**src/rtl/mem_arb_pkg.sv**
```systemverilog
// rtl/mem_arb_pkg.sv - shared types and constants for the unified-memory arbiter
package mem_arb_pkg;

    typedef enum logic [1:0] {
        IDLE = 2'd0,
        OWN0 = 2'd1,
        OWN1 = 2'd2
    } arb_state_e;

    localparam int   PORT_CORE    = 0;
    localparam int   PORT_EXT     = 1;
    localparam int   MAX_LOCK_DEF = 8;
    // Reset value of last: port 1 "most recent" so the core wins the first contention.
    localparam logic LAST_RESET   = 1'b1;

endpackage

```
**src/rtl/rr_pick2.sv**
```systemverilog
// rtl/rr_pick2.sv - 2-way round-robin picker; a tie goes to the port not granted last
module rr_pick2 (
    input  logic i_req0,
    input  logic i_req1,
    input  logic i_last,
    output logic o_gnt0,
    output logic o_gnt1
);

    assign o_gnt0 = i_req0 & (~i_req1 | i_last);
    assign o_gnt1 = i_req1 & (~i_req0 | ~i_last);

endmodule

```
**src/rtl/mem_arbiter.sv**
```systemverilog
// rtl/mem_arbiter.sv - shares the unified I/D memory between the core (port 0) and an external master (port 1)
module mem_arbiter
    import mem_arb_pkg::*;
#(
    parameter int AW       = 32,
    parameter int DW       = 32,
    parameter int MAX_LOCK = MAX_LOCK_DEF
) (
    input  logic          clk,
    input  logic          rst,
    input  logic          m0_req,
    input  logic          m0_we,
    input  logic          m0_lock,
    input  logic [AW-1:0] m0_addr,
    input  logic [DW-1:0] m0_wdata,
    output logic          m0_gnt,
    output logic          m0_rvalid,
    output logic [DW-1:0] m0_rdata,
    input  logic          m1_req,
    input  logic          m1_we,
    input  logic          m1_lock,
    input  logic [AW-1:0] m1_addr,
    input  logic [DW-1:0] m1_wdata,
    output logic          m1_gnt,
    output logic          m1_rvalid,
    output logic [DW-1:0] m1_rdata,
    output logic [AW-1:0] mem_a,
    output logic [DW-1:0] mem_wd,
    output logic          mem_we,
    input  logic [DW-1:0] mem_rd
);

    localparam logic [8:0] LP_MAX = 9'(MAX_LOCK);

    arb_state_e    r_state;
    arb_state_e    w_state_nxt;
    logic          r_last;
    logic          w_last_nxt;
    logic [7:0]    r_cnt;
    logic [7:0]    w_cnt_nxt;
    logic [DW-1:0] r_rdata;
    logic          r_rvalid0;
    logic          r_rvalid1;

    logic          w_pick0;
    logic          w_pick1;
    logic          w_gnt0;
    logic          w_gnt1;
    logic          w_cont;
    logic          w_g_lock;
    logic          w_oth_req;
    logic          w_oth_lock;
    logic [8:0]    w_beats;

    rr_pick2 u_pick (
        .i_req0 (m0_req),
        .i_req1 (m1_req),
        .i_last (r_last),
        .o_gnt0 (w_pick0),
        .o_gnt1 (w_pick1)
    );

    always_comb begin
        w_gnt0      = 1'b0;
        w_gnt1      = 1'b0;
        w_cont      = 1'b0;
        w_state_nxt = IDLE;
        w_cnt_nxt   = '0;
        w_last_nxt  = r_last;

        // An owner that stops requesting falls through to plain arbitration this cycle.
        if (r_state == OWN0 && m0_req) begin
            w_gnt0 = 1'b1;
            w_cont = 1'b1;
        end else if (r_state == OWN1 && m1_req) begin
            w_gnt1 = 1'b1;
            w_cont = 1'b1;
        end else begin
            w_gnt0 = w_pick0;
            w_gnt1 = w_pick1;
        end

        w_g_lock   = w_gnt1 ? m1_lock : m0_lock;
        w_oth_req  = w_gnt1 ? m0_req  : m1_req;
        w_oth_lock = w_gnt1 ? m0_lock : m1_lock;
        // Beats are only counted while the other port is waiting.
        w_beats    = (w_cont ? {1'b0, r_cnt} : 9'd0) + {8'd0, w_oth_req};

        if (w_gnt0 || w_gnt1) begin
            w_last_nxt = w_gnt1;
            if (w_g_lock && w_beats < LP_MAX) begin
                w_state_nxt = w_gnt1 ? OWN1 : OWN0;
                w_cnt_nxt   = w_beats[7:0];
            end else if ((w_cont || w_g_lock) && w_oth_req && w_oth_lock) begin
                w_state_nxt = w_gnt1 ? OWN0 : OWN1;
            end
        end
    end

    always_ff @(posedge clk) begin
        if (rst) begin
            r_state   <= IDLE;
            r_last    <= LAST_RESET;
            r_cnt     <= '0;
            r_rdata   <= '0;
            r_rvalid0 <= 1'b0;
            r_rvalid1 <= 1'b0;
        end else begin
            r_state   <= w_state_nxt;
            r_last    <= w_last_nxt;
            r_cnt     <= w_cnt_nxt;
            r_rvalid0 <= w_gnt0 & ~m0_we;
            r_rvalid1 <= w_gnt1 & ~m1_we;
            if ((w_gnt0 & ~m0_we) | (w_gnt1 & ~m1_we)) begin
                r_rdata <= mem_rd;
            end
        end
    end

    assign m0_gnt    = w_gnt0 & ~rst;
    assign m1_gnt    = w_gnt1 & ~rst;
    assign m0_rvalid = r_rvalid0;
    assign m1_rvalid = r_rvalid1;
    assign m0_rdata  = r_rdata;
    assign m1_rdata  = r_rdata;

    assign mem_a  = m1_gnt ? m1_addr  : m0_addr;
    assign mem_wd = m1_gnt ? m1_wdata : m0_wdata;
    assign mem_we = (m0_gnt & m0_we) | (m1_gnt & m1_we);

endmodule

```
**config.mk**
```make
export PLATFORM = asap7
export DESIGN_NAME = mem_arbiter
export DESIGN_NICKNAME = d
export VERILOG_FILES = /design/src/rtl/mem_arb_pkg.sv /design/src/rtl/rr_pick2.sv /design/src/rtl/mem_arbiter.sv
export SDC_FILE = /design/constraint.sdc
export NUM_CORES = 1
export LEC_CHECK = 0
export BUFFER_PORTS_ARGS = -buffer_cell BUFx2_ASAP7_75t_R
export CORE_UTILIZATION = 42
export CORNER = WC
export CTS_CLUSTER_DIAMETER = 15
export CTS_CLUSTER_SIZE = 10
export DETAILED_ROUTE_END_ITERATION = 8
export PLACE_DENSITY = 0.89
export SLEW_MARGIN = 20
export SYNTH_ARGS = -nofsm -noshare
export SYNTH_HDL_FRONTEND = slang
export SYNTH_SLANG_ARGS = --single-unit
```
**constraint.sdc**
```tcl
# times in ps, capacitances in fF
create_clock -name clk -period 515 [get_ports clk]
set_input_delay 51.5 -clock clk [delete_from_list [all_inputs] [get_ports clk]]
set_output_delay 51.5 -clock clk [all_outputs]
set_load 2 [all_outputs]
```
**asap7_excerpts/config.mk**
```make
# Some lines of asap7/config.mk
# The design's config.mk overrides what is set with ?=.
export DONT_USE_CELLS          = *x1p*_ASAP7* *xp*_ASAP7*
export DONT_USE_CELLS          += SDF* ICG*
export MIN_ROUTING_LAYER       ?= M2
export MIN_CLK_ROUTING_LAYER   ?= M4
export MAX_ROUTING_LAYER       ?= M7
```
**asap7_excerpts/tech.lef**
```lef
# Some lines of asap7/lef/asap7_tech_1x_201209.lef
LAYER M1
  TYPE ROUTING ;
  DIRECTION VERTICAL ;
  PITCH 0.036 ;
  WIDTH 0.018 ;
END M1
LAYER M2
  TYPE ROUTING ;
  DIRECTION HORIZONTAL ;
  WIDTH 0.018 ;
  PITCH 0.045 0.036 ;
END M2
LAYER M3
  TYPE ROUTING ;
  DIRECTION VERTICAL ;
  PITCH 0.036 ;
  WIDTH 0.018 ;
END M3
LAYER M4
  TYPE ROUTING ;
  DIRECTION HORIZONTAL ;
  PITCH 0.048 ;
  WIDTH 0.024 ;
END M4
LAYER M5
  TYPE ROUTING ;
  DIRECTION VERTICAL ;
  PITCH 0.048 ;
  WIDTH 0.024 ;
END M5
LAYER M6
  TYPE ROUTING ;
  DIRECTION HORIZONTAL ;
  PITCH 0.064 ;
  WIDTH 0.032 ;
END M6
LAYER M7
  TYPE ROUTING ;
  DIRECTION VERTICAL ;
  PITCH 0.064 ;
  WIDTH 0.032 ;
  TYPE ROUTING ;
  DIRECTION VERTICAL ;
END M7
# Some lines of asap7/lef/asap7sc7p5t_28_R_1x_220121a.lef
SITE asap7sc7p5t
  CLASS CORE ;
  SIZE 0.054 BY 0.270 ;
END asap7sc7p5t
```
**asap7_excerpts/setRC.tcl**
```tcl
# Some lines of asap7/setRC.tcl
# kohm/um and fF/um, for estimates until the routed wires are extracted.
set_layer_rc -layer M2 -resistance 4.62311E-02 -capacitance 1.84542E-01
set_layer_rc -layer M3 -resistance 3.63251E-02 -capacitance 1.53955E-01
set_layer_rc -layer M4 -resistance 2.03083E-02 -capacitance 1.89434E-01
set_layer_rc -layer M5 -resistance 1.93005E-02 -capacitance 1.71593E-01
set_layer_rc -layer M6 -resistance 1.18619E-02 -capacitance 1.76146E-01
set_layer_rc -layer M7 -resistance 1.25311E-02 -capacitance 1.47030E-01
set_wire_rc -signal -resistance 3.23151E-02 -capacitance 1.73323E-01
set_wire_rc -clock -resistance 5.13971E-02 -capacitance 1.44549E-01
```
**asap7_excerpts/cells.lib**
```liberty
/* Excerpt of the cell library that the flow read, with its values unchanged. It holds, for a
   selection of cell families, the type with the most total area after synthesis of the first run.
   It also covers part of the worst setup path after synthesis of the first run. Delay tables are
   given for some arcs of that path, cut to the rows and columns near its slews and loads. Of an
   arc's conditions, only those that set its delay on the path are kept. Further tables are
   examples, with their first few index points only. All files have the units and conditions of the
   first. Everything else is left out. */
/* asap7/lib/NLDM/asap7sc7p5t_AO_RVT_SS_nldm_211120.lib.gz */
library (asap7sc7p5t_AO_RVT_SS_nldm_211120) {
  delay_model : table_lookup;
  capacitive_load_unit (1,ff);
  leakage_power_unit : "1pW";
  time_unit : "1ps";
  voltage_unit : "1V";
  nom_temperature : 100;
  nom_voltage : 0.63;
  operating_conditions (PVT_0P63V_100C) {
    process : 1;
    temperature : 100;
    voltage : 0.63;
  }
  lu_table_template (delay_template_7x7_x1) {
    variable_1 : input_net_transition;
    variable_2 : total_output_net_capacitance;
  }
  cell (AO21x2_ASAP7_75t_R) {
    area : 0.10206;
    pin (Y) {
      direction : output;
      function : "(A1 * A2) + (B)";
      timing () {
        related_pin : "A2";
        timing_sense : positive_unate;
        timing_type : combinational;
        cell_fall (delay_template_7x7_x1) {
          index_1 ("20, 40");
          index_2 ("1.44, 2.88, 5.76");
          values ( \
            "39.8211, 45.1128, 53.8023", \
            "46.0266, 51.2929, 59.7023" \
          );
        }
      }
    }
    pin (A1) {
      direction : input;
      capacitance : 0.514953;
    }
    pin (A2) {
      direction : input;
      capacitance : 0.529686;
    }
    pin (B) {
      direction : input;
      capacitance : 0.530288;
    }
  }
}
/* asap7/lib/NLDM/asap7sc7p5t_INVBUF_RVT_SS_nldm_220122.lib.gz */
library (asap7sc7p5t_INVBUF_RVT_SS_nldm_211120) {
  lu_table_template (delay_template_7x7_x1) {
    variable_1 : input_net_transition;
    variable_2 : total_output_net_capacitance;
  }
  cell (BUFx2_ASAP7_75t_R) {
    area : 0.0729;
    pin (Y) {
      direction : output;
      function : "A";
      timing () {
        related_pin : "A";
        timing_sense : positive_unate;
        timing_type : combinational;
        cell_fall (delay_template_7x7_x1) {
          index_1 ("10, 20, 40");
          index_2 ("1.44, 2.88, 5.76, 11.52");
          values ( \
            "29.3422, 33.9744, 41.8852, 56.3616", \
            "32.9584, 37.607, 45.5072, 60.0092", \
            "39.9892, 44.6455, 52.5143, 66.8659" \
          );
        }
      }
    }
    pin (A) {
      direction : input;
      capacitance : 0.5065;
    }
  }
  cell (BUFx6f_ASAP7_75t_R) {
    area : 0.1458;
    leakage_power () {
      value : 5657.71;
    }
    pin (Y) {
      direction : output;
      function : "A";
    }
    pin (A) {
      direction : input;
      capacitance : 1.11924;
    }
  }
  cell (INVx1_ASAP7_75t_R) {
    area : 0.04374;
    pin (Y) {
      direction : output;
      function : "!A";
      timing () {
        related_pin : "A";
        timing_sense : negative_unate;
        timing_type : combinational;
        cell_fall (delay_template_7x7_x1) {
          index_1 ("40, 80, 160");
          index_2 ("0.72, 1.44, 2.88");
          values ( \
            "17.9629, 23.5335, 31.9242", \
            "24.2246, 32.2549, 44.0278", \
            "32.7812, 43.8698, 60.0924" \
          );
        }
      }
    }
    pin (A) {
      direction : input;
      capacitance : 0.578766;
    }
  }
}
/* asap7/lib/NLDM/asap7sc7p5t_SEQ_RVT_SS_nldm_220123.lib */
library (asap7sc7p5t_SEQ_RVT_SS_nldm_220123) {
  lu_table_template (delay_template_7x7) {
    variable_1 : input_net_transition;
    variable_2 : total_output_net_capacitance;
  }
  power_lut_template (passive_power_template_7x1) {
    variable_1 : input_transition_time;
  }
  cell (DFFHQNx1_ASAP7_75t_R) {
    area : 0.2916;
    leakage_power () {
      value : 3148.24;
    }
    pin (QN) {
      direction : output;
      function : "IQN";
      timing () {
        related_pin : "CLK";
        timing_sense : non_unate;
        timing_type : rising_edge;
        cell_rise (delay_template_7x7) {
          index_1 ("5, 10, 20");
          index_2 ("0.72, 1.44, 2.88");
          values ( \
            "68.8935, 76.5347, 89.0468", \
            "70.7005, 78.3365, 90.8545", \
            "74.3807, 82.0118, 94.5251" \
          );
        }
      }
    }
    pin (CLK) {
      direction : input;
      capacitance : 0.446638;
      internal_power () {
        when : "(!D * !QN)";
        fall_power (passive_power_template_7x1) {
          index_1 ("5, 10, 20");
          values ( \
            "0.451302, 0.449199, 0.445102" \
          );
        }
      }
    }
    pin (D) {
      direction : input;
      capacitance : 0.524726;
    }
    ff (IQN,IQNN) {
      clocked_on : "CLK";
      next_state : "!D";
    }
  }
}
/* asap7/lib/NLDM/asap7sc7p5t_SIMPLE_RVT_SS_nldm_211120.lib.gz */
library (asap7sc7p5t_SIMPLE_RVT_SS_nldm_211120) {
  lu_table_template (delay_template_7x7_x1) {
    variable_1 : input_net_transition;
    variable_2 : total_output_net_capacitance;
  }
  power_lut_template (power_template_7x7_x1) {
    variable_1 : input_transition_time;
    variable_2 : total_output_net_capacitance;
  }
  cell (AND2x2_ASAP7_75t_R) {
    area : 0.08748;
    leakage_power () {
      value : 2258.46;
    }
    pin (Y) {
      direction : output;
      function : "(A * B)";
      internal_power () {
        related_pin : "B";
        rise_power (power_template_7x7_x1) {
          index_1 ("5, 10, 20");
          index_2 ("1.44, 2.88");
          values ( \
            "0.138848, 0.144898", \
            "0.13715, 0.142799", \
            "0.133599, 0.138831" \
          );
        }
      }
    }
    pin (A) {
      direction : input;
      capacitance : 0.447496;
    }
    pin (B) {
      direction : input;
      capacitance : 0.490388;
    }
  }
  cell (MAJx2_ASAP7_75t_R) {
    area : 0.13122;
    pin (Y) {
      direction : output;
      function : "(A * B) + (A * C) + (B * C)";
      timing () {
        related_pin : "A";
        timing_sense : positive_unate;
        timing_type : combinational;
        when : "(B * !C)";
        cell_fall (delay_template_7x7_x1) {
          index_1 ("20, 40");
          index_2 ("1.44, 2.88");
          values ( \
            "43.2577, 48.7086", \
            "49.4732, 54.8446" \
          );
        }
      }
    }
    pin (A) {
      direction : input;
      capacitance : 0.55588;
    }
    pin (B) {
      direction : input;
      capacitance : 1.04623;
    }
    pin (C) {
      direction : input;
      capacitance : 0.882621;
    }
  }
  cell (OR2x2_ASAP7_75t_R) {
    area : 0.08748;
    pin (Y) {
      direction : output;
      function : "(A) + (B)";
      timing () {
        related_pin : "B";
        timing_sense : positive_unate;
        timing_type : combinational;
        cell_fall (delay_template_7x7_x1) {
          index_1 ("10, 20, 40, 80");
          index_2 ("1.44, 2.88, 5.76");
          values ( \
            "35.9717, 41.1937, 49.8034", \
            "38.7949, 44.0292, 52.6406", \
            "45.0362, 50.2291, 58.7949", \
            "54.9314, 60.3567, 69.2034" \
          );
        }
      }
    }
    pin (A) {
      direction : input;
      capacitance : 0.473034;
    }
    pin (B) {
      direction : input;
      capacitance : 0.486821;
    }
  }
}
```
* Word level (Yosys, flattened, before mapping)
Cells that the tools add are included.
** Storage, ports and cells
- Register bits after elaboration :: 45
- Input bits :: 168
- Word-level logic and storage cells :: 55
** Operators by class
- $add $sub $neg :: 1
- Magnitude comparators :: 1
- Eq/ne operators :: 2
- Muxes and demuxes :: 16
- Bitwise logic cells :: 20
- Reduce and logical (&&, ||, !) cells :: 9
** Operators by type and width (number)
- 2-to-1 mux 32 bit :: 2
- adder 8 x 1 -> 9 bit :: 1
- less-than comparator 9 x 4 -> 1 bit, second input constant :: 1
- 2-to-1 mux 1 bit :: 9
- bitwise AND 1 bit :: 8
- 2-to-1 mux 2 bit :: 4
- 2-to-1 mux 8 bit :: 1
- NOT 1 bit :: 8
- logical AND 1 bit :: 5
- OR 1 bit :: 4
- OR reduction 3 bit :: 1
- == test 2 x 1 -> 1 bit, second input constant :: 1
- == test 2 bit, second input constant :: 1
- logical OR 1 bit :: 2
- OR reduction 2 bit :: 1

* Logic depth before layout (Yosys ltp)
Gate-level depths: netlist of the first run.
- Depth in word-level cells :: 11
- Depth in mapped cells :: 9
- Mapped depth without buffers :: 7

* By module
From an unflattened synthesis of the first run, not the netlist that was laid out.
** Second synthesis, totals
- Cell total of the unflattened synthesis :: 429
- Area total of the unflattened synthesis :: 44.979 um2
** By module, submodules not included
- mem_arbiter :: times used 1, cells each 426, area an instance 44.702 um2, seq. area each 13.122 um2
- rr_pick2 :: times used 1, cells each 3, area an instance 0.277 um2, seq. area each 0.000 um2

* Worst setup path before layout of the first run
No wires, ideal clock.
- Path type :: register to output
- From :: register r_state[0]
- To :: output port mem_wd[22]
- Arrival time :: 379.7 ps
- Path slack :: 83.8 ps
- Stages on the path, launching flop included :: 8
- Buffers on the path :: 2
- Cell sequence :: DFFHQNx1 -> INVx1 -> MAJx2 -> AO21x2 -> OR2x2 -> BUFx2 -> BUFx2 -> AO21x2
** Between the ends
- Longest elaborated chain between the ends :: 6
** Ends and longest elaborated chain
- start: declaration :: RTL line mem_arbiter.sv:35 : arb_state_e r_state;
- start signal: assignment :: RTL line mem_arbiter.sv:109 : r_state <= w_state_nxt;
- == test 2 bit :: RTL line mem_arbiter.sv:75 : end else if (r_state == OWN1 && m1_req) begin
- logical AND 1 bit :: RTL line mem_arbiter.sv:75
- 2-to-1 mux 1 bit :: RTL line mem_arbiter.sv:75
- 2-to-1 mux 1 bit * :: RTL line mem_arbiter.sv:72 : if (r_state == OWN0 && m0_req) begin
- bitwise AND 1 bit * :: RTL line mem_arbiter.sv:121 : assign m1_gnt = w_gnt1 & ~rst;
- 2-to-1 mux 32 bit * :: RTL line mem_arbiter.sv:128 : assign mem_wd = m1_gnt ? m1_wdata : m0_wdata;
- end: declaration :: RTL line mem_arbiter.sv:28 : output logic [DW-1:0] mem_wd,
Every way passes the cells marked *; elsewhere a longest branch is shown, timed or not.

* Final worst setup path of the first run
- From :: register r_last
- To :: output port mem_a[22]
** Between the ends
- Longest elaborated chain between the ends :: 7
** Ends and longest elaborated chain
- start: declaration :: RTL line mem_arbiter.sv:37 : logic r_last;
- start signal: assignment :: RTL line mem_arbiter.sv:110 : r_last <= w_last_nxt;
- NOT 1 bit :: RTL line rr_pick2.sv:11 : assign o_gnt1 = i_req1 & (~i_req0 | ~i_last);
- OR 1 bit :: RTL line rr_pick2.sv:11
- bitwise AND 1 bit :: RTL line rr_pick2.sv:11
- 2-to-1 mux 1 bit :: RTL line mem_arbiter.sv:75
- 2-to-1 mux 1 bit :: RTL line mem_arbiter.sv:72
- bitwise AND 1 bit :: RTL line mem_arbiter.sv:121
- 2-to-1 mux 32 bit :: RTL line mem_arbiter.sv:127 : assign mem_a = m1_gnt ? m1_addr : m0_addr;
- end: declaration :: RTL line mem_arbiter.sv:27 : output logic [AW-1:0] mem_a,
No other way between the ends.

* Use of the excerpt's cells after synthesis of the first run
** Instances and area
- DFFHQNx1 :: number 45, area of all instances 13.122 um2
- AND2x2 :: number 68, area of all instances 5.949 um2
- BUFx6f :: number 36, area of all instances 5.249 um2
- AO21x2 :: number 32, area of all instances 3.266 um2
- BUFx2 :: number 44, area of all instances 3.208 um2
- INVx1 :: number 42, area of all instances 1.837 um2
- MAJx2 :: number 1, area of all instances 0.131 um2
- OR2x2 :: number 1, area of all instances 0.087 um2
- types not in the excerpt (19) :: number 146, area of all instances 14.857 um2
- all cells :: number 415, area of all instances 47.706 um2

* Cell delays on the worst setup path before layout of the first run
No wires, ideal clock.
** Launch
- Path type :: register to output
- Clock arrival at the launching flip-flop :: 0.0 ps
** Arc by arc
- DFFHQNx1 :: timing arc CLK to QN, transitions rise to rise, input slew 0.0 ps, output load 1.61 fF, cell delay 76.2 ps
- INVx1 :: timing arc A to Y, transitions rise to fall, input slew 41.4 ps, output load 1.10 fF, cell delay 21.2 ps
- MAJx2 :: timing arc A to Y, transitions fall to fall, input slew 21.7 ps, output load 2.84 fF, cell delay 49.1 ps
- AO21x2 :: timing arc A2 to Y, transitions fall to fall, input slew 26.2 ps, output load 3.45 fF, cell delay 48.7 ps
- OR2x2 :: timing arc B to Y, transitions fall to fall, input slew 27.8 ps, output load 2.12 fF, cell delay 43.7 ps
- BUFx2 :: timing arc A to Y, transitions fall to fall, input slew 21.1 ps, output load 5.17 fF, cell delay 44.3 ps
- BUFx2 :: timing arc A to Y, transitions fall to fall, input slew 32.7 ps, output load 5.72 fF, cell delay 49.9 ps
- AO21x2 :: timing arc A2 to Y, transitions fall to fall, input slew 35.5 ps, output load 2.00 fF, cell delay 46.7 ps
** End of the path
- Arrival time :: 379.7 ps
- Required time :: 463.5 ps
- Path slack :: 83.8 ps

==> out/results.ini, run 1 <==
[route]
wl_mm=1.75
viasPerCell=6.40
wl_m3_um=783
vias=4909
ant_nets=0
wl_m2_um=532
wl_m4_um=267
firstDrtPassIters=4
drt_iter0_drc=76
drc=0
wl_per_cell_um=2.29

[job]
cap_violations=0

[synth]
yosysWarnings=1
syn_area_sq_um=47.7
ys_seq_area_share_pct=27.5
synth_area_leaders=DFFHQNx1 28%, AND2x2 12%, BUFx6f 11%
synthesis.instances=415
synth.most_common_cell=AND2x2
ys_types=27
synth_top_area_share_pct=27.5
synthArstFlopShare_pct=0
synth.largest_area_cell=DFFHQNx1
synth_common_cells=68 x AND2x2, 45 x DFFHQNx1, 44 x BUFx2
avgSynthCellArea_sq_um=0.115
synth_ff_type=DFFHQNx1
synth-seq-cells=45

[clock_network]
cts_tree=built
numCtsBuffers=5
path_clk_slew_ps=68
htree_levels=2
root_buffer=BUFx2
worst_skew_pair.late_latency_ps=84
cts_num_sinks=45
clock_path_buffers=2

[sta]
fin_crit_sh_pct=104
rsz0062_at_grt=yes
max_freq_mhz=1870
finalMaxSlewViolations=0
tns_ps=-895
finalHoldViolations=0
hold_ws_ps=4.98
worstMarginPinSlew_ps=139
setup_violations=64
max-slew-margin-rel_pct=56.5
skew_ps=8.43
setup_ws_ps=-19.0
period_minus_slack_ps=534

[floorplan]
initial_utilization_pct=42.8
fp.dieW_um=12.7
fp.dieH_um=12.7
placementRows=39
core_sq_um=111
die_area_sq_um=160
io_pins=301

[pwr]
finalPower_mw=0.279
power_leakage_nw=1140
power.density_nw_per_um2=3730
ir_drop_mv=2.00

[final_layout]
area_delta_synth_final_pct=56.6
drive_gt1_share_pct=72.9
n_antenna_cell=0
fin_nets=856
final_core_util_pct=67.0

[global_route]
grt_pass1_vias=4561
grt_start_max_net_pins=66
use_m4_pct=7.24
grt_pass1_wl_mm=2.47
grt.total_usage_pct=12.0
busiest_layer=M3
grt_overflow_total=0
use_m2_pct=22.1
grtUsagem3_pct=23.2

[critical_path]
cp.arrival_ps=482
end_kind=primary output
cp_slowest_cell=DFFHQNx1
crit_fanout=8
start_kind=register
path_cells=INVx2 > MAJx2 > AO21x2 > OR2x6 > INVx11 > BUFx12f > AND2x4 > AO21x1 > BUFx3
critPathKind=reg -> out
cpPeakStageDelay_ps=98
required_ps=464

[min_path]
hold_path.class=in -> reg

[placed_design]
portBuffers=300
dp_hpwl_mm=1.26
pre_cts_slack_ps=32.1
place.gp.congestion=0.563

[status]
outcome=finished, violations left
violations=setup timing

layout make-up:
cell class / count / area [sq um]
Tap cell: 78 / 2.27
Fill cell: 502 / 36.7
Timing Repair Buffer: 350 / 30.5
Sequential cell: 45 / 13.1
Multi-Input combinational cell: 236 / 25.3
Clock buffer: 7 / 1.01
Timing Repair inverter: 1 / 0.146
Clock inverter: 1 / 0.117
Tie cell: 5 / 0.219
Inverter: 44 / 2.10
flip-flops by register name (all words and copies together), names as in the netlist:
signal,cells
m0_rdata,32
m0_rvalid,1
m1_rvalid,1
r_cnt,8
r_last,1
r_state,2
through the flow:
step / area, sq um / std cells
finish: 74.7 / 767
detailed placement: 62.9 / 715
floorplan: 47.9 / 419
CTS: 71.6 / 736
global placement: 62.9 / 715
global route: 74.7 / 767
cell families after synthesis:
kind of cell / after synthesis / synth area share [%]
xor gates and xnor gates: 1 / 0.336
AOI/OAI and AO/OA: 111 / 24.1
adders and majority gates: 1 / 0.275
and+or+nand+nor: 123 / 22.7
buffers and inverters: 133 / 25.0
DFF: 45 / 27.5
other: 1 / 0.0917
report_power, final:
group	switching (mW)	internal [mW]	leakage [nW]	total, mW
Combinational	0.0532	0.0721	993	0.126
Clock	0.0280	0.0308	21.0	0.0587
Sequential	0.00430	0.0891	127	0.0935
critical path, delay by kind of cell, from the launching register on:
| kind | cells | cell delay, ps |
|---|---|---|
| AO/OA/AOI/OAI | 2 | 65 |
| adder cells (fa/ha/maj) | 1 | 46 |
| buffers and inverters | 4 | 100 |
| flip-flops | 1 | 98 |
| AND/OR/NAND/NOR | 2 | 85 |
cells in the final DEF (no fill, tap or decap), types with 2 or more instances in the layout:
cell type,n
BUFx2,275
DFFHQNx1,45
AND2x4,44
INVx1,41
NAND2x1,36
AO21x1,35
BUFx6f,35
BUFx3,34
AO21x2,32
OA211x2,31
AND2x2,24
BUFx12f,8
AND3x1,6
OAI21x1,5
OA21x2,5
OR3x1,5
TIELOx1,5
NOR2x1,3
INVx2,2
AND4x1,2
AND5x1,2
what timing repair did:
action,CTS,global route
hold buffers,3,26
endpoints found under the setup margin,64,65
pin swaps,6,11
resized for setup,164,18
hold endpoints to repair,2,26
setup buffers,4,2
gates cloned,6,3
layer usage:
| metal | vias up | part of all wire, % |
|---|---|---|
| M7 | - | 0 |
| M6 | 0 | 0 |
| M5 | 2 | 9.6 |
| M4 | 161 | 15 |
| M3 | 493 | 45 |
| M2 | 2434 | 30 |
| M1 | 1819 | - |
worst paths after layout:
path	end	startpoint	slack, ps	cells after the start
hold reg to reg	r_cnt[2]$_SDFF_PP0_	r_cnt[2]$_SDFF_PP0_	105	2
setup reg to reg	m0_rdata[7]$_SDFFE_PP0P_	r_last$_SDFFE_PP1P_	60	8
setup / recovery	mem_a[22]	r_last$_SDFFE_PP1P_	-19	9
hold / removal	m0_rdata[11]$_SDFFE_PP0P_	mem_rd[11]	5	2
No activity file was read; power rests on OpenSTA's default activity.
==> run 2, diff against run 1 <==
--- a/config.mk
+++ b/config.mk
@@ -5,6 +5,7 @@
 export SDC_FILE = /design/constraint.sdc
 export NUM_CORES = 1
 export LEC_CHECK = 0
+export ABC_AREA = 1
 export BUFFER_PORTS_ARGS = -buffer_cell BUFx2_ASAP7_75t_R
 export CORE_UTILIZATION = 42
 export CORNER = WC
==> out/results.ini, run 2 <==
[floorplan]
initial_utilization_pct=43.5  ; +0.66 points
placementRows=38  ; -2.6%
io_pins=301  ; unchanged
die_area_sq_um=158  ; -1.3%
fp.dieH_um=12.6  ; -0.66%
fp.dieW_um=12.6  ; -0.66%
core_sq_um=108  ; -3.1%

[clock_network]
cts_tree=built
cts_num_sinks=45  ; unchanged
numCtsBuffers=5  ; unchanged
worst_skew_pair.late_latency_ps=84  ; about the same
clock_path_buffers=2  ; unchanged
path_clk_slew_ps=69  ; +2 ps
root_buffer=BUFx2
htree_levels=2  ; unchanged

[placed_design]
portBuffers=300  ; unchanged
pre_cts_slack_ps=25.0  ; -7.12 ps
place.gp.congestion=0.597  ; +6.0%
dp_hpwl_mm=1.31  ; +3.9%
placed_cell_area_sq_um=67.1  ; +6.5%

[route]
wl_m3_um=688  ; -12%
firstDrtPassIters=4  ; unchanged
vias=5027  ; +2.4%
drc=0  ; unchanged
wl_per_cell_um=1.98  ; -14%
wl_m4_um=221  ; -17%
wl_mm=1.58  ; -9.9%
viasPerCell=6.29  ; -1.7%
drt_iter0_drc=114  ; +50%
ant_nets=0  ; unchanged
wl_m2_um=495  ; -7.0%

[final_layout]
drive_gt1_share_pct=53.9  ; -19 points
area_delta_synth_final_pct=55.4
stdcell_area_sq_um=73.0  ; -2.3%
largest_reg_flops=32  ; unchanged
n_antenna_cell=0  ; unchanged
fillers=500  ; -0.40%
regArea_sq_um=13.1  ; unchanged
layout_common_cells=303 x BUFx2, 67 x AO21x1, 65 x AND3x1
multiInputGateArea_sq_um=25.7  ; +1.9%
final_core_util_pct=67.5  ; +0.50 points
fin_nets=890  ; +4.0%
final_common_cell=BUFx2

[global_route]
grt_pass1_wl_mm=2.42  ; -1.9%
grt_start_max_net_pins=87  ; +32%
grt_overflow_total=0  ; unchanged
grt.total_usage_pct=11.6  ; -0.36 points
grt_pass1_vias=4894  ; +7.3%

[sta]
setup_ws_ps=-6.52  ; +12.5 ps
max_freq_mhz=1920  ; +2.4%
hold_ws_ps=14.0  ; +8.98 ps
rsz0062_at_grt=yes
finalHoldViolations=0  ; unchanged
skew_ps=9.37  ; +0.939 ps
period_minus_slack_ps=522  ; -12.5 ps
worstMarginPinSlew_ps=279  ; +140 ps
max-slew-margin-rel_pct=12.8  ; -44 points
fin_crit_sh_pct=101  ; -2.4 points
setup_violations=8  ; -88%
finalMaxSlewViolations=0  ; unchanged
tns_ps=-22.7  ; +873 ps

[critical_path]
critPathKind=reg -> out
start_kind=register
reg2reg_slack_ps=40  ; -21 ps
required_ps=464  ; about the same
r2r_cells=8  ; unchanged
r2r-end=m0_rdata[23]$_SDFFE_PP0P_
cp.arrival_ps=470  ; -12 ps
r2r_start=r_state[0]$_SDFF_PP0_
end_kind=primary output
crit_fanout=58  ; +50

[min_path]
min_to=m1_rvalid$_SDFF_PP0_
hp-start=rst
hold_path.class=in -> reg
hold_path_depth=3  ; +1

[synth]
synth_common_cells=67 x AO21x1, 65 x AND3x1, 49 x INVx1
synth-seq-cells=45  ; unchanged
ys_types=26  ; -3.7%
synth.most_common_cell=AO21x1
ys_seq_area_share_pct=27.9  ; +0.44 points
synth_ff_type=DFFHQNx1
avgSynthCellArea_sq_um=0.113  ; -1.3%
yosysWarnings=1  ; unchanged
synth_top_area_share_pct=27.9  ; +0.44 points
synth_area_leaders=DFFHQNx1 28%, AO21x1 12%, AND3x1 12%
synthArstFlopShare_pct=0  ; unchanged
syn_area_sq_um=47.0  ; -1.6%
synthesis.instances=414  ; -0.24%
synth.largest_area_cell=DFFHQNx1

[pwr]
ir_drop_mv=2.65  ; +33%
power_leakage_nw=909  ; -20%
power.density_nw_per_um2=3870  ; +3.7%

[status]
violations=setup timing
outcome=finished, violations left

[job]
cap_violations=0  ; unchanged

-- run 2: changes by cell type in the layout (fill, tap and decap cells not counted), moves of 27 or more --
cell     before  now
AND2x4       44    2
BUFx6f       35    8
NAND2x1      36    9
OA211x2      31    0
AOI21x1       0   38
BUFx2       275  303
AO21x2       32    0
AO21x1       35   67
AND3x1        6   65
OAI21x1       5   39
-- run 2: how the worst max path moves through the flow --
| stage | cells after the start | startpoint | to |
|---|---|---|---|
| floorplan | 8 | r_state[0]$_SDFF_PP0_ | mem_wd[23] |
| global placement | 7 | r_state[1]$_SDFF_PP0_ | mem_wd[30] |
| detailed placement | 7 | r_state[1]$_SDFF_PP0_ | mem_a[31] |
| CTS | 9 | r_state[1]$_SDFF_PP0_ | mem_wd[31] |
| global route | 9 | r_state[1]$_SDFF_PP0_ | mem_a[25] |
| finish | 8 | r_state[1]$_SDFF_PP0_ | mem_a[31] |
-- run 2: timing repair --
| action | 4_1_cts | 5_1_grt |
|---|---|---|
| gates cloned | 1 | 0 |
| hold buffers | 35 | 0 |
| endpoints found under the setup margin | 64 | 65 |
| pin swaps | 3 | 15 |
| endpoints found under the hold margin | 34 | 0 |
| setup buffers | 8 | 1 |
| resized for setup | 17 | 47 |
-- run 2: metal layers --
metal  up-vias  share of wire [%]  global-route usage [%]
M7           -                  0                       0
M6           0                  0                       0
M5           0                 11                    7.48
M4         191                 14                    5.70
M3         499                 44                    21.2
M2        2381                 31                    23.3
M1        1956                  -                       -
-- run 2: final cells by class --
class | instances | area share [%]
clock inverters | 1 | 0.160
inverters | 51 | 3.30
clock buffers | 7 | 1.38
repair buffers | 358 | 38.4
multi-input cells | 255 | 35.3
repair inverters | 1 | 0.160
tie cells | 5 | 0.300
flip-flops and latches | 45 | 18.0
well taps | 76 | 3.04
-- run 2: power breakdown --
| part | internal, mW | switching [mW] | total, mW |
|---|---|---|---|
| sequential | 0.0907 | 0.00529 | 0.0962 |
| combinational | 0.0637 | 0.0629 | 0.127 |
| clock | 0.0307 | 0.0279 | 0.0587 |
-- run 2: kinds of logic after synthesis --
logic type,Yosys count,share of synthesized area [%]
compound gates,147,32.3
buf+inv,113,17.1
simple gates,106,21.8
flops,45,27.9
xor+xnor,2,0.683
other cells,1,0.0931
-- run 2: critical path, stage by stage, from the launching register on --
cell	delay, ps
DFFHQNx1	105
BUFx3	43
NOR2x2	20
NOR2x2	21
NOR2x2	28
BUFx16f	46
AND3x1	45
AO21x1	30
BUFx3	32
-- run 2: metrics by stage --
stage	power, mW	std cells
floorplan	0.176	418
global placement	0.214	746
detailed placement	0.216	746
CTS	0.280	798
global route	0.292	799
finish	0.282	799
==> run 3, diff against run 2 <==
--- a/config.mk
+++ b/config.mk
@@ -6,7 +6,7 @@
 export NUM_CORES = 1
 export LEC_CHECK = 0
 export ABC_AREA = 1
-export BUFFER_PORTS_ARGS = -buffer_cell BUFx2_ASAP7_75t_R
+export BUFFER_PORTS_ARGS = -buffer_cell BUFx3_ASAP7_75t_R
 export CORE_UTILIZATION = 42
 export CORNER = WC
 export CTS_CLUSTER_DIAMETER = 15
==> out/results.ini, run 3 (synthesized netlist as in run 2, its figures left out) <==
[status]
outcome=finished, violations left
violations=setup timing

[sta]
setup_ws_ps=-7.86  ; -1.34 ps
finalMaxSlewViolations=0  ; unchanged
max-slew-margin-rel_pct=44.5  ; +32 points
fin_crit_sh_pct=102  ; +0.26 points
period_minus_slack_ps=523  ; +1.34 ps
skew_ps=8.76  ; -0.612 ps
setup_violations=22  ; +14
max_freq_mhz=1910  ; -0.26%
rsz0062_at_grt=yes
finalHoldViolations=0  ; unchanged
worstMarginPinSlew_ps=178  ; -101 ps

[global_route]
grt_start_max_net_pins=69  ; -21%
busiest_layer=M2
grt_pass1_vias=4884  ; -0.20%
grt.total_usage_pct=12.0  ; +0.32 points
grt_pass1_wl_mm=2.47  ; +2.1%
use_m2_pct=23.2  ; -0.057 points
grtUsagem3_pct=22.6  ; +1.4 points
use_m4_pct=5.92  ; +0.22 points
grt_overflow_total=0  ; unchanged

[final_layout]
largest_reg_flops=32  ; unchanged
n_antenna_cell=0  ; unchanged
final_common_cell=BUFx3
stdcell_count=805  ; +0.75%
area_delta_synth_final_pct=64.9
layout_common_cells=305 x BUFx3, 67 x AO21x1, 65 x AND3x1
fin_nets=896  ; +0.67%
stdcell_area_sq_um=77.4  ; +6.1%
drive_gt1_share_pct=54.3  ; +0.38 points

[clock_network]
cts_num_sinks=45  ; unchanged
path_clk_slew_ps=67  ; -2 ps
root_buffer=BUFx2
clock_path_buffers=2  ; unchanged
cts_tree=built
htree_levels=2  ; unchanged
worst_skew_pair.late_latency_ps=83  ; -2 ps
numCtsBuffers=5  ; unchanged

[pwr]
power_leakage_nw=1070  ; +17%
finalPower_mw=0.277  ; -2.0%
ir_drop_mv=2.29  ; -13%
power.density_nw_per_um2=3570  ; -7.6%

[floorplan]
fp.dieH_um=12.6  ; unchanged
io_pins=301  ; unchanged
fp.dieW_um=12.6  ; unchanged
placementRows=38  ; unchanged
core_sq_um=108  ; unchanged
die_area_sq_um=158  ; unchanged
initial_utilization_pct=43.5  ; unchanged

[placed_design]
post-place-cells=745  ; -0.13%
dp_hpwl_mm=1.36  ; +3.9%
placed_cell_area_sq_um=71.4  ; +6.5%
portBuffers=300  ; unchanged
place.gp.congestion=0.573  ; -4.0%

[critical_path]
cp.arrival_ps=471  ; about the same
start_kind=register
crit_fanout=29  ; -50%
end_kind=primary output
critPathKind=reg -> out
reg2reg_slack_ps=35  ; -4 ps
required_ps=464  ; about the same

[route]
firstDrtPassIters=3  ; -1
wl_mm=1.70  ; +7.3%
vias=5104  ; +1.5%
wl_per_cell_um=2.11  ; +6.5%
drc=0  ; unchanged
viasPerCell=6.34  ; +0.77%
drt_iter0_drc=104  ; -8.8%
ant_nets=0  ; unchanged

[min_path]
hold_path.class=in -> reg

[job]
cap_violations=0  ; unchanged

==> run 3: final cells by class <==
type,count,area [sq um]
tie cells,5,0.219
inverters,51,2.41
clock inverters,2,0.175
flip-flops and latches,45,13.1
well taps,76,2.22
fillers,527,30.6
clock buffers,6,0.437
multi-input cells,255,25.7
repair inverters,1,0.102
repair buffers,364,33.0
==> run 3: per-stage QoR <==
| stage | util, % | hold slack [ps] | worst slack [ps] | TNS, ps |
|---|---|---|---|---|
| after detailed placement | 66.1 | 78.0 | 30.5 | 0 |
| final | 71.7 | 8.04 | -7.86 | -57.2 |
| after floorplan | - | 46.4 | 78.3 | 0 |
| after global placement | 66.1 | 77.5 | 42.7 | 0 |
| after CTS | 69.9 | 1.57 | -1.07 | -1.07 |
| after global routing | 71.7 | 2.33 | -21.5 | -967 |
==> run 3: power breakdown <==
group	internal, mW	switching (mW)	leakage (nW)
Combinational	0.0770	0.0646	931
Clock	0.0111	0.0268	8.49
Sequential	0.0907	0.00533	128
==> run 3: final timing paths <==
kind / startpoint / end / cells past startpoint
min reg2reg: m0_rdata[17]$_SDFFE_PP0P_ / m0_rdata[17]$_SDFFE_PP0P_ / 1
max: r_state[0]$_SDFF_PP0_ / mem_wd[27] / 8
min: rst / m1_rvalid$_SDFF_PP0_ / 3
max reg2reg: r_state[0]$_SDFF_PP0_ / m0_rdata[25]$_SDFFE_PP0P_ / 9
==> run 3: metal layers <==
layer	vias to the layer above	share of wire (%)	wire (um)
M1	1968	-	-
M2	2439	32	537
M3	508	43	734
M4	189	14	239
M5	0	11	183
M6	0	0	0
M7	-	0	0
==> run 3: critical path, cell delays in order, from the launching register on <==
cell and delay [ps]:
DFFHQNx1 108, BUFx3 42, OAI21x1 31, NOR2x2 31
BUFx6f 34, BUFx16f 35, AND3x1 33, AO21x1 36
BUFx3 31
==> run 3: timing repair <==
item	in CTS	in global routing
resized for setup	9	19
setup endpoints to repair	64	65
hold buffers	34	1
setup buffers	5	8
hold endpoints to repair	34	1
pin swaps	3	28
cloned	0	5
